File: config.mk
export PLATFORM = asap7
export DESIGN_NAME = adder_accumulator
export DESIGN_NICKNAME = d
export VERILOG_FILES = /design/src/rtl/adder_accumulator.sv
export SDC_FILE = /design/constraint.sdc
export NUM_CORES = 1
export LEC_CHECK = 0
export BUFFER_PORTS_ARGS = -buffer_cell BUFx4_ASAP7_75t_R
export CAP_MARGIN = 20
export CORE_UTILIZATION = 38
export CORNER = TC
export CTS_CLUSTER_DIAMETER = 15
export CTS_CLUSTER_SIZE = 10
export DETAILED_ROUTE_END_ITERATION = 8
export GPL_ROUTABILITY_DRIVEN = 0
export GPL_TIMING_DRIVEN = 0
export SLEW_MARGIN = 20
export SYNTH_ARGS = -nofsm -noshare
export SYNTH_HDL_FRONTEND = slang
export SYNTH_SLANG_ARGS = --single-unit
export TNS_END_PERCENT = 100
File: constraint.sdc
# times in ps, capacitances in fF
create_clock -name clk -period 350 [get_ports clk]
set_clock_uncertainty 15 [all_clocks]
set_input_delay 70 -clock clk [delete_from_list [all_inputs] [get_ports clk]]
set_output_delay 70 -clock clk [all_outputs]
set_load 1 [all_outputs]
File: src/rtl/adder_accumulator.sv
// adder_accumulator: valid/ready front/back end wrapped around a 16-bit
// combinational adder. Accumulates a stream of operands into a low word,
// counts adder carries into a high word, and holds the {high, low} total
// with the beat count on the output handshake after the last beat.
//
// state | meaning
// ------+-----------------------------------------------------------
// ACC   | accepting operand beats, accumulating into low/high words
// DONE  | result held on out_*, input blocked until out handshake
module adder_accumulator #(
    parameter int CNT_WIDTH = 16
) (
    input  logic                    clk,
    input  logic                    rst,
    input  logic                    in_valid,
    output logic                    in_ready,
    input  logic [15:0]             in_data,
    input  logic                    in_last,
    output logic [15:0]             adder_a,
    output logic [15:0]             adder_b,
    input  logic [15:0]             adder_answer,
    input  logic                    adder_carry,
    output logic                    out_valid,
    input  logic                    out_ready,
    output logic [16+CNT_WIDTH-1:0] out_sum,
    output logic [CNT_WIDTH-1:0]    out_count,
    output logic                    out_overflow
);

    typedef enum logic {
        ST_ACC  = 1'b0,
        ST_DONE = 1'b1
    } state_t;

    state_t                 r_state;
    state_t                 w_state_nxt;
    logic [15:0]            r_low;
    logic [CNT_WIDTH-1:0]   r_cnt_hi;
    logic [CNT_WIDTH-1:0]   r_beats;
    logic                   r_ovf;
    logic                   w_accept;
    logic                   w_release;

    // State register
    always_ff @(posedge clk) begin
        if (rst) begin
            r_state <= ST_ACC;
        end else begin
            r_state <= w_state_nxt;
        end
    end

    // Next-state and handshake outputs; reset masks both handshakes so
    // nothing is accepted or offered while a stream is being discarded
    always_comb begin
        w_state_nxt = r_state;
        in_ready    = 1'b0;
        out_valid   = 1'b0;
        w_accept    = 1'b0;
        w_release   = 1'b0;
        case (r_state)
            ST_ACC: begin
                in_ready = ~rst;
                w_accept = in_valid & ~rst;
                if (w_accept && in_last) begin
                    w_state_nxt = ST_DONE;
                end
            end
            ST_DONE: begin
                out_valid = ~rst;
                w_release = out_ready & ~rst;
                if (w_release) begin
                    w_state_nxt = ST_ACC;
                end
            end
            default: begin
                w_state_nxt = ST_ACC;
            end
        endcase
    end

    // Accumulator datapath: clear on reset or result release, update on accept
    always_ff @(posedge clk) begin
        if (rst || w_release) begin
            r_low    <= '0;
            r_cnt_hi <= '0;
            r_beats  <= '0;
            r_ovf    <= 1'b0;
        end else if (w_accept) begin
            r_low    <= adder_answer;
            r_cnt_hi <= r_cnt_hi + CNT_WIDTH'(adder_carry);
            if ((&r_cnt_hi) && adder_carry) begin
                r_ovf <= 1'b1;
            end
            if (~&r_beats) begin
                r_beats <= r_beats + 1'b1;
            end
        end
    end

    // The adder is combinational, so its answer is consumed in the same cycle
    assign adder_a      = r_low;
    assign adder_b      = in_data;
    assign out_sum      = {r_cnt_hi, r_low};
    assign out_count    = r_beats;
    assign out_overflow = r_ovf;

endmodule

==> flow_metrics.py, run 1 <==
metrics = {
    "pwr": {
        "powerDensity_nw_per_um2": 5740,
        "p_leak_nw": 55.4,
        "p_total_mw": 0.313,
        "peakVddDrop_v": 0.00246,
    },
    "sta": {
        "finalHoldViolCount": 0,
        "drv_slew": 0,
        "tightest_slew_ps": 61.0,
        "relSlewSlack_pct": 80.9,
        "setup_viol": 0,
        "tns_ps": 0,
        "finalCritPeriodShare_pct": 89.9,
        "period_minus_slack_ps": 315,
        "fmax_ghz": 3.18,
        "rsz0062_at_grt": "false",
    },
    "grt": {
        "grt_pass1_wl_mm": 1.53,
        "grt_use_total_pct": 7.63,
        "grt_max_degree": 15,
        "grt_pass1_vias": 3225,
        "grt.overflow.total": 0,
    },
    "die": {
        "core-area_um2": 106,
        "die_w_um": 12.4,
        "dieHeight_um": 12.4,
        "dieArea_um2": 154,
        "rows": 38,
        "io_pins": 121,
        "start_util_pct": 38.7,
    },
    "setup_path": {
        "critical-path-slowest-cell": "DFFHQNx1",
        "max_stage_delay_ps": 73,
        "crit_arrival_ps": 230,
        "rr_worst_depth": 5,
        "rr_endpoint": "out_count[5]",
        "reg2reg_slack_ps": 58,
        "end_kind": "output port",
        "required_ps": 265,
        "worstSetupPathType": "flip-flop to output port",
        "crit_chain": "BUFx2 > AND2x2 > BUFx4",
        "rr_startpoint": "r_state",
        "crit_fanout": 10,
        "worstSetupStartpointType": "flip-flop",
    },
    "status": {
        "status": "finished, final reports clean",
    },
    "clocking": {
        "htree_levels": 2,
        "holdBufCountCts": 0,
        "cts_setup_buffers": 0,
        "clk_pin_slew_ps": 44,
        "cts_sinks": 50,
        "root_buffer": "BUFx2",
        "insertion_delay_ps": 59,
        "numCtsBuffers": 5,
        "cts_resized": 0,
        "cts_tree": "built",
        "cts_buffer_depth": 2,
    },
    "detailed_routing": {
        "drt_first_pass_iters": 4,
        "wl_per_cell_um": 1.83,
        "viasPerCell": 6.43,
        "vias": 3396,
        "ant_nets": 0,
        "drt_iter0_drc": 97,
        "drc": 0,
        "routed_wl_um": 968,
    },
    "final_layout": {
        "layout-drive-gt1-share_pct": 52.4,
        "fillers": 619,
        "n_antenna_cell": 0,
        "final_common_cell": "BUFx4",
        "multi_input_area_um2": 20.4,
        "seq_area_um2": 14.6,
        "layout_common_cells": "BUFx4, INVx1, BUFx2, DFFHQNx1, OA211x2",
        "fin_util_pct": 51.2,
        "syn_to_final_growth_pct": 32.3,
        "nets": 489,
    },
    "logic_synthesis": {
        "ys_ff_latch": 50,
        "yosysWarnings": 1,
        "netlist_instances": 341,
        "synth_nets": 379,
        "syn_area_um2": 41.2,
        "ys_seq_area_share_pct": 35.4,
        "syn_avg_cell_area_um2": 0.121,
        "ys_types": 33,
    },
    "hold_path": {
        "holdPathEnd": "r_state",
        "hold_class": "input pin to flip-flop",
        "hp-start": "out_ready",
        "whs_path_depth": 3,
    },
    "place": {
        "io_buffers": 103,
        "dpl.hpwl_um": 745,
    },
    "run": {
        "drv_cap": 0,
    },
}
==> metal layers <==
layer / GRT usage (%) / wire [µm] / vias up
M1: - / - / 1370
M2: 17.4 / 379 / 1738
M3: 14.0 / 429 / 215
M4: 3.16 / 98 / 73
M5: 2.97 / 61 / 0
M6: 0 / 0 / 0
M7: 0 / 0 / -
==> synth_stat cells <==
| cell type | count | area share, % |
|---|---|---|
| AND3x1 | 16 | 3.4 |
| OR3x1 | 8 | 1.7 |
| AO31x2 | 4 | 2.3 |
| OR2x2 | 21 | 4.5 |
| OA21x2 | 5 | 1.2 |
| OAI21x1 | 2 | 0.57 |
| OA31x2 | 1 | 0.53 |
| NAND2x1 | 2 | 0.42 |
| AND4x1 | 5 | 1.2 |
| AO21x2 | 1 | 0.25 |
| INVx1 | 58 | 6.2 |
| OR5x1 | 5 | 1.4 |
| NOR2x1 | 12 | 2.5 |
| OA211x2 | 27 | 7.6 |
| NOR3x1 | 7 | 2.7 |
| OR4x2 | 2 | 0.57 |
| OR3x2 | 2 | 0.50 |
| AO21x1 | 11 | 2.3 |
| AOI21x1 | 5 | 1.4 |
| NAND3x1 | 2 | 0.78 |
| BUFx3 | 3 | 0.64 |
| BUFx2 | 43 | 7.6 |
| AO32x1 | 1 | 0.28 |
| OR4x1 | 19 | 4.7 |
| AND5x1 | 9 | 2.5 |
| AND2x2 | 10 | 2.1 |
| DFFHQNx1 | 50 | 35 |
| AOI211x1 | 3 | 1.3 |
| XNOR2x2 | 1 | 0.39 |
| BUFx6f | 2 | 0.71 |
| AO22x2 | 1 | 0.35 |
| AND5x2 | 2 | 1.4 |
| AND2x4 | 1 | 0.35 |
==> power by group <==
group	switching, mW	internal [mW]
sequential	0.00214	0.173
combinational	0.0231	0.0378
clock	0.0550	0.0214
==> per-stage QoR <==
stage                     setup WS (ps)  instance area [µm²]  hold slack (ps)  instances
final                              35.2                 54.5             27.9        528
after global placement             47.5                 53.9             38.6        520
after global routing               22.6                 54.5             24.2        528
after floorplan                    77.0                 41.2             36.9        341
after detailed placement           48.1                 53.9             38.8        520
after CTS                          32.8                 54.5             26.1        528
==> flip-flops by register name, indices dropped and copies added (netlist names) <==
name	count
r_state	1
adder_a	16
out_overflow	1
out_count	16
r_cnt_hi	16
==> cells by family after synthesis <==
logic type | after synthesis | share of synthesized area, %
flops | 50 | 35.4
simple gates | 123 | 30.9
xor+xnor | 1 | 0.390
compound gates | 61 | 18.2
buf+inv | 106 | 15.1
==> cell type report <==
| class | instances | area share (%) |
|---|---|---|
| Multi-Input combinational cell | 185 | 37.4 |
| Sequential cell | 50 | 26.8 |
| Timing Repair Buffer | 103 | 19.3 |
| Buffer | 48 | 6.77 |
| Inverter | 58 | 4.66 |
| Tap cell | 76 | 4.07 |
| Clock buffer | 7 | 0.937 |
| Clock inverter | 1 | 0.134 |
==> critical path, delay by kind of cell, from the launching register on <==
| family | cells | cell delay, ps |
|---|---|---|
| buffers and inverters | 2 | 69 |
| flip-flops | 1 | 73 |
| AND/OR/NAND/NOR | 1 | 29 |
==> how the worst max path moves through the flow <==
stage | from | endpoint | slack, ps | cells after the start
3_5_place_dp | in_valid | out_count[5] | 48 | 6
6_report | r_state | in_ready | 35 | 3
2_1_floorplan | rst | out_count[0] | 77 | 7
5_1_grt | r_state | in_ready | 23 | 3
4_1_cts | r_state | in_ready | 33 | 3
3_3_place_gp | in_valid | out_count[5] | 47 | 6
Power figures use the tool's default switching activity.
==> run 2, diff against run 1 <==
--- a/config.mk
+++ b/config.mk
@@ -7,6 +7,7 @@
 export LEC_CHECK = 0
 export BUFFER_PORTS_ARGS = -buffer_cell BUFx4_ASAP7_75t_R
 export CAP_MARGIN = 20
+export CORE_ASPECT_RATIO = 1.2
 export CORE_UTILIZATION = 38
 export CORNER = TC
 export CTS_CLUSTER_DIAMETER = 15
==> run 2 against run 1 <==
Compared with the run above:
- wire length rose by 1.3%
- combinational power barely moved
- worst setup slack improved by 6.5 ps
- power rose by 3.6%
- non-clock buffer count did not move
- die area rose by 0.11%
- sequential power barely moved
- final area rose by 0.59%
- sequential cell count did not move
- critical path depth did not move
- largest cell class unchanged
==> flow_metrics.py, run 2 (synthesized netlist as in run 1, its figures left out) <==
metrics = {
    "die": {
        "io_pins": 121,
        "dieArea_um2": 154,
        "rows": 41,
        "dieHeight_um": 13.4,
        "die_w_um": 11.5,
        "start_util_pct": 39.4,
        "core-area_um2": 105,
    },
    "setup_path": {
        "crit_arrival_ps": 223,
        "startpoint": "r_state",
        "rr_startpoint": "r_state",
        "required_ps": 265,
        "end_kind": "output port",
        "worstSetupPathType": "flip-flop to output port",
        "crit_fanout": 10,
        "worstSetupStartpointType": "flip-flop",
    },
    "sta": {
        "holdWs_ps": 33.9,
        "relSlewSlack_pct": 81.2,
        "fmax_ghz": 3.24,
        "finalCritPeriodShare_pct": 88.1,
        "rsz0062_at_grt": "false",
        "tns_ps": 0,
        "drv_slew": 0,
        "setup_viol": 0,
        "tightest_slew_ps": 60.2,
        "finalHoldViolCount": 0,
        "period_minus_slack_ps": 308,
    },
    "place": {
        "dpl.hpwl_um": 763,
        "io_buffers": 103,
        "dp.cells": 526,
    },
    "detailed_routing": {
        "routed_wl_um": 981,
        "drt_first_pass_iters": 3,
        "wl_per_cell_um": 1.84,
        "vias": 3364,
        "drt_iter0_drc": 24,
        "ant_nets": 0,
        "drc": 0,
        "viasPerCell": 6.30,
    },
    "clocking": {
        "cts_tree": "built",
        "htree_levels": 2,
        "insertion_delay_ps": 59,
        "holdBufCountCts": 0,
        "clk_pin_slew_ps": 26,
        "root_buffer": "BUFx4",
        "cts_sinks": 50,
        "cts_buffer_depth": 2,
        "cts_resized": 0,
        "cts_setup_buffers": 0,
        "numCtsBuffers": 5,
    },
    "pwr": {
        "powerDensity_nw_per_um2": 5910,
        "p_leak_nw": 55.6,
        "peakVddDrop_v": 0.00250,
        "p_total_mw": 0.324,
    },
    "grt": {
        "grt_pass1_vias": 3096,
        "grt.overflow.total": 0,
        "grt_pass1_wl_mm": 1.53,
        "grt_use_total_pct": 7.63,
        "grt_max_degree": 15,
    },
    "final_layout": {
        "multi_input_area_um2": 20.4,
        "seq_area_um2": 14.6,
        "nets": 489,
        "fin_util_pct": 52.4,
        "fillers": 619,
        "instances_no_fill": 534,
        "layout_common_cells": "BUFx4, INVx1, DFFHQNx1",
        "final_common_cell": "BUFx4",
        "syn_to_final_growth_pct": 33.1,
        "n_antenna_cell": 0,
        "layout-drive-gt1-share_pct": 52.4,
    },
    "hold_path": {
        "hp-start": "out_ready",
        "hold_class": "input pin to flip-flop",
    },
    "run": {
        "drv_cap": 0,
    },
    "status": {
        "status": "finished, final reports clean",
    },
}
[run 2: final timing paths]
check | end | slack [ps] | cells past startpoint
worst max-delay path | in_ready | 42 | 3
worst min-delay path | r_state | 34 | 3
worst max register to register | out_count[5] | 66 | 5
worst min register to register | out_overflow | 39 | 1
[run 2: where the power goes]
group	internal, mW	leakage [nW]	switching [mW]	total, mW
clock network	0.0329	0.810	0.0542	0.0871
registers	0.174	11.0	0.00212	0.176
logic	0.0378	43.8	0.0231	0.0609
total	0.245	55.6	0.0794	0.324
[run 2: per-layer routing]
metal  global-route usage (%)  part of all wire [%]  wire length (µm)  up-vias
M7                          0                     0                 0        -
M2                       17.5                    40               396     1735
M1                          -                     -                 -     1370
M4                       2.80                   8.7                85       62
M5                       2.84                   5.1                50        0
M3                       14.3                    46               448      197
M6                          0                     0                 0        0
[run 2: layout make-up]
class	instances	share of cell area, %
multi-input combinational	185	37.2
sequential	50	26.6
timing repair buffer	103	19.2
buffer	48	6.73
inverter	58	4.63
tap	82	4.36
clock buffer	7	1.20
clock inverter	1	0.133
[run 2: worst max-delay path: stages, from the launching register on]
cell and delay [ps]:
DFFHQNx1 68, BUFx2 43, AND2x2 29, BUFx4 25
[run 2: metrics by stage]
stage	instance area, µm²	setup WS [ps]
after floorplan	41.2	77.0
after global placement	54.1	47.4
after detailed placement	54.1	46.2
after CTS	54.8	41.4
after global routing	54.8	34.0
final	54.8	41.8
==> run 3, diff against run 2 <==
--- a/config.mk
+++ b/config.mk
@@ -15,6 +15,7 @@
 export DETAILED_ROUTE_END_ITERATION = 8
 export GPL_ROUTABILITY_DRIVEN = 0
 export GPL_TIMING_DRIVEN = 0
+export PLACE_DENSITY = 0.63
 export SLEW_MARGIN = 20
 export SYNTH_ARGS = -nofsm -noshare
 export SYNTH_HDL_FRONTEND = slang
==> run 3 against run 2 <==
Compared with the run above:
- core utilization about the same
- cell count decreased by 0.19%
- non-clock buffer count stayed put
- via count grew 3.0%
- worst hold slack better by 0.61 ps
- first-iteration DRC count grew 92%
- register-to-register slack hardly changed
- worst setup slack worse by 0.054 ps
- wire length shrank 1.0%
- die area is the same
- final area is essentially flat
- sequential share of layout area barely moved
- critical path type unchanged
==> flow_metrics.py, run 3 (synthesized netlist as in run 1, its figures left out) <==
metrics = {
    "status": {
        "status": "finished, final reports clean",
    },
    "clocking": {
        "numCtsBuffers": 5,
        "insertion_delay_ps": 59,
        "cts_resized": 0,
        "cts_tree": "built",
        "htree_levels": 2,
        "cts_buffer_depth": 2,
        "root_buffer": "BUFx4",
        "cts_setup_buffers": 0,
        "cts_sinks": 50,
        "clk_pin_slew_ps": 27,
        "holdBufCountCts": 0,
    },
    "detailed_routing": {
        "drt_first_pass_iters": 4,
        "vias": 3465,
        "drt_iter0_drc": 46,
        "routed_wl_um": 971,
        "drc": 0,
        "ant_nets": 0,
        "viasPerCell": 6.50,
        "wl_per_cell_um": 1.82,
    },
    "pwr": {
        "power.switching_mw": 0.0790,
        "power.internal_mw": 0.244,
        "p_clk_share_pct": 26.7,
        "peakVddDrop_v": 0.00186,
        "combPwrFrac_pct": 18.8,
        "powerDensity_nw_per_um2": 5900,
        "power_switching_share_pct": 24.4,
        "seq_power_share_pct": 54.5,
        "p_leak_nw": 55.6,
    },
    "grt": {
        "grt_use_total_pct": 7.53,
        "grt_pass1_wl_mm": 1.54,
        "grt_max_degree": 15,
        "grt_pass1_vias": 3277,
        "grt.overflow.total": 0,
    },
    "die": {
        "die_w_um": 11.5,
        "dieArea_um2": 154,
        "start_util_pct": 39.4,
        "dieHeight_um": 13.4,
        "io_pins": 121,
        "core-area_um2": 105,
        "rows": 41,
    },
    "place": {
        "dp_slack_ps": 46.6,
        "dpl.hpwl_um": 766,
        "io_buffers": 103,
    },
    "sta": {
        "fmax_ghz": 3.24,
        "tns_ps": 0,
        "tightest_slew_ps": 60.8,
        "finalHoldViolCount": 0,
        "finalCritPeriodShare_pct": 88.1,
        "rsz0062_at_grt": "false",
        "period_minus_slack_ps": 308,
        "drv_slew": 0,
        "relSlewSlack_pct": 81.0,
        "layout_setup_ws_ps": 41.7,
        "setup_viol": 0,
    },
    "setup_path": {
        "crit_arrival_ps": 223,
        "max_stage_delay_ps": 68,
        "end_kind": "output port",
        "critical-path-slowest-cell": "DFFHQNx1",
        "reg2reg_slack_ps": 65,
        "worstSetupStartpointType": "flip-flop",
        "cp-endpoint": "in_ready",
        "required_ps": 265,
        "rr_worst_depth": 5,
        "startpoint": "r_state",
        "worstSetupPathType": "flip-flop to output port",
        "rr_endpoint": "out_count[5]",
        "crit_chain": "BUFx2 > AND2x2 > BUFx4",
        "crit_fanout": 10,
        "rr_startpoint": "r_state",
    },
    "hold_path": {
        "hold_class": "input pin to flip-flop",
    },
    "final_layout": {
        "fillers": 612,
        "nets": 489,
        "final_common_cell": "BUFx4",
        "n_antenna_cell": 0,
        "syn_to_final_growth_pct": 33.0,
        "layout_common_cells": "BUFx4, INVx1, DFFHQNx1",
        "layout-drive-gt1-share_pct": 52.3,
    },
    "run": {
        "drv_cap": 0,
    },
}
[run 3: worst min-delay path by stage]
stage | startpoint | endpoint | slack [ps] | cells past startpoint
3_3_place_gp | out_overflow | out_overflow | 39 | 1
4_1_cts | out_ready | r_state | 34 | 3
3_5_place_dp | out_overflow | out_overflow | 40 | 1
5_1_grt | out_ready | r_state | 34 | 3
2_1_floorplan | out_overflow | out_overflow | 37 | 1
6_report | out_ready | r_state | 34 | 3
[run 3: stage by stage]
step	total power, mW	cells	hold slack (ps)	utilization [%]	area (µm²)
final	0.323	533	34.5	52.4	54.8
after global routing	0.333	533	34.5	52.4	54.8
after CTS	0.326	533	33.9	52.4	54.8
after detailed placement	0.245	526	39.5	51.7	54.1
after global placement	0.245	526	38.7	51.7	54.1
after floorplan	0.215	341	36.9	-	41.2
[run 3: critical path, delay by kind of cell, from the launching register on]
kind	cells	cell delay, ps
DFF	1	68
buffers and inverters	2	68
and+or+nand+nor	1	29
[run 3: layer usage]
| layer | routed length, µm | GRT usage [%] | up-vias |
|---|---|---|---|
| M1 | - | - | 1369 |
| M2 | 369 | 16.7 | 1807 |
| M3 | 451 | 15.0 | 227 |
| M4 | 101 | 2.60 | 62 |
| M5 | 48 | 2.54 | 0 |
| M6 | 0 | 0 | 0 |
| M7 | 0 | 0 | - |
[run 3: power groups by stage]
stage          registers [mW]  logic [mW]  clock network (mW)
4_1_cts                 0.176      0.0618              0.0879
6_report                0.176      0.0609              0.0863
3_3_place_gp            0.183      0.0615                   0
2_1_floorplan           0.183      0.0319                   0
3_5_place_dp            0.183      0.0617                   0
5_1_grt                 0.176      0.0642              0.0923
[run 3: layout make-up]
cell class                      count  area (µm²)  area share, %
Sequential cell                    50        14.6           26.6
Clock buffer                        6       0.627           1.14
Multi-Input combinational cell    185        20.4           37.2
Tap cell                           82        2.39           4.37
Timing Repair Buffer              103        10.5           19.2
Inverter                           58        2.54           4.63
Buffer                             48        3.69           6.73
Clock inverter                      1      0.0729          0.133
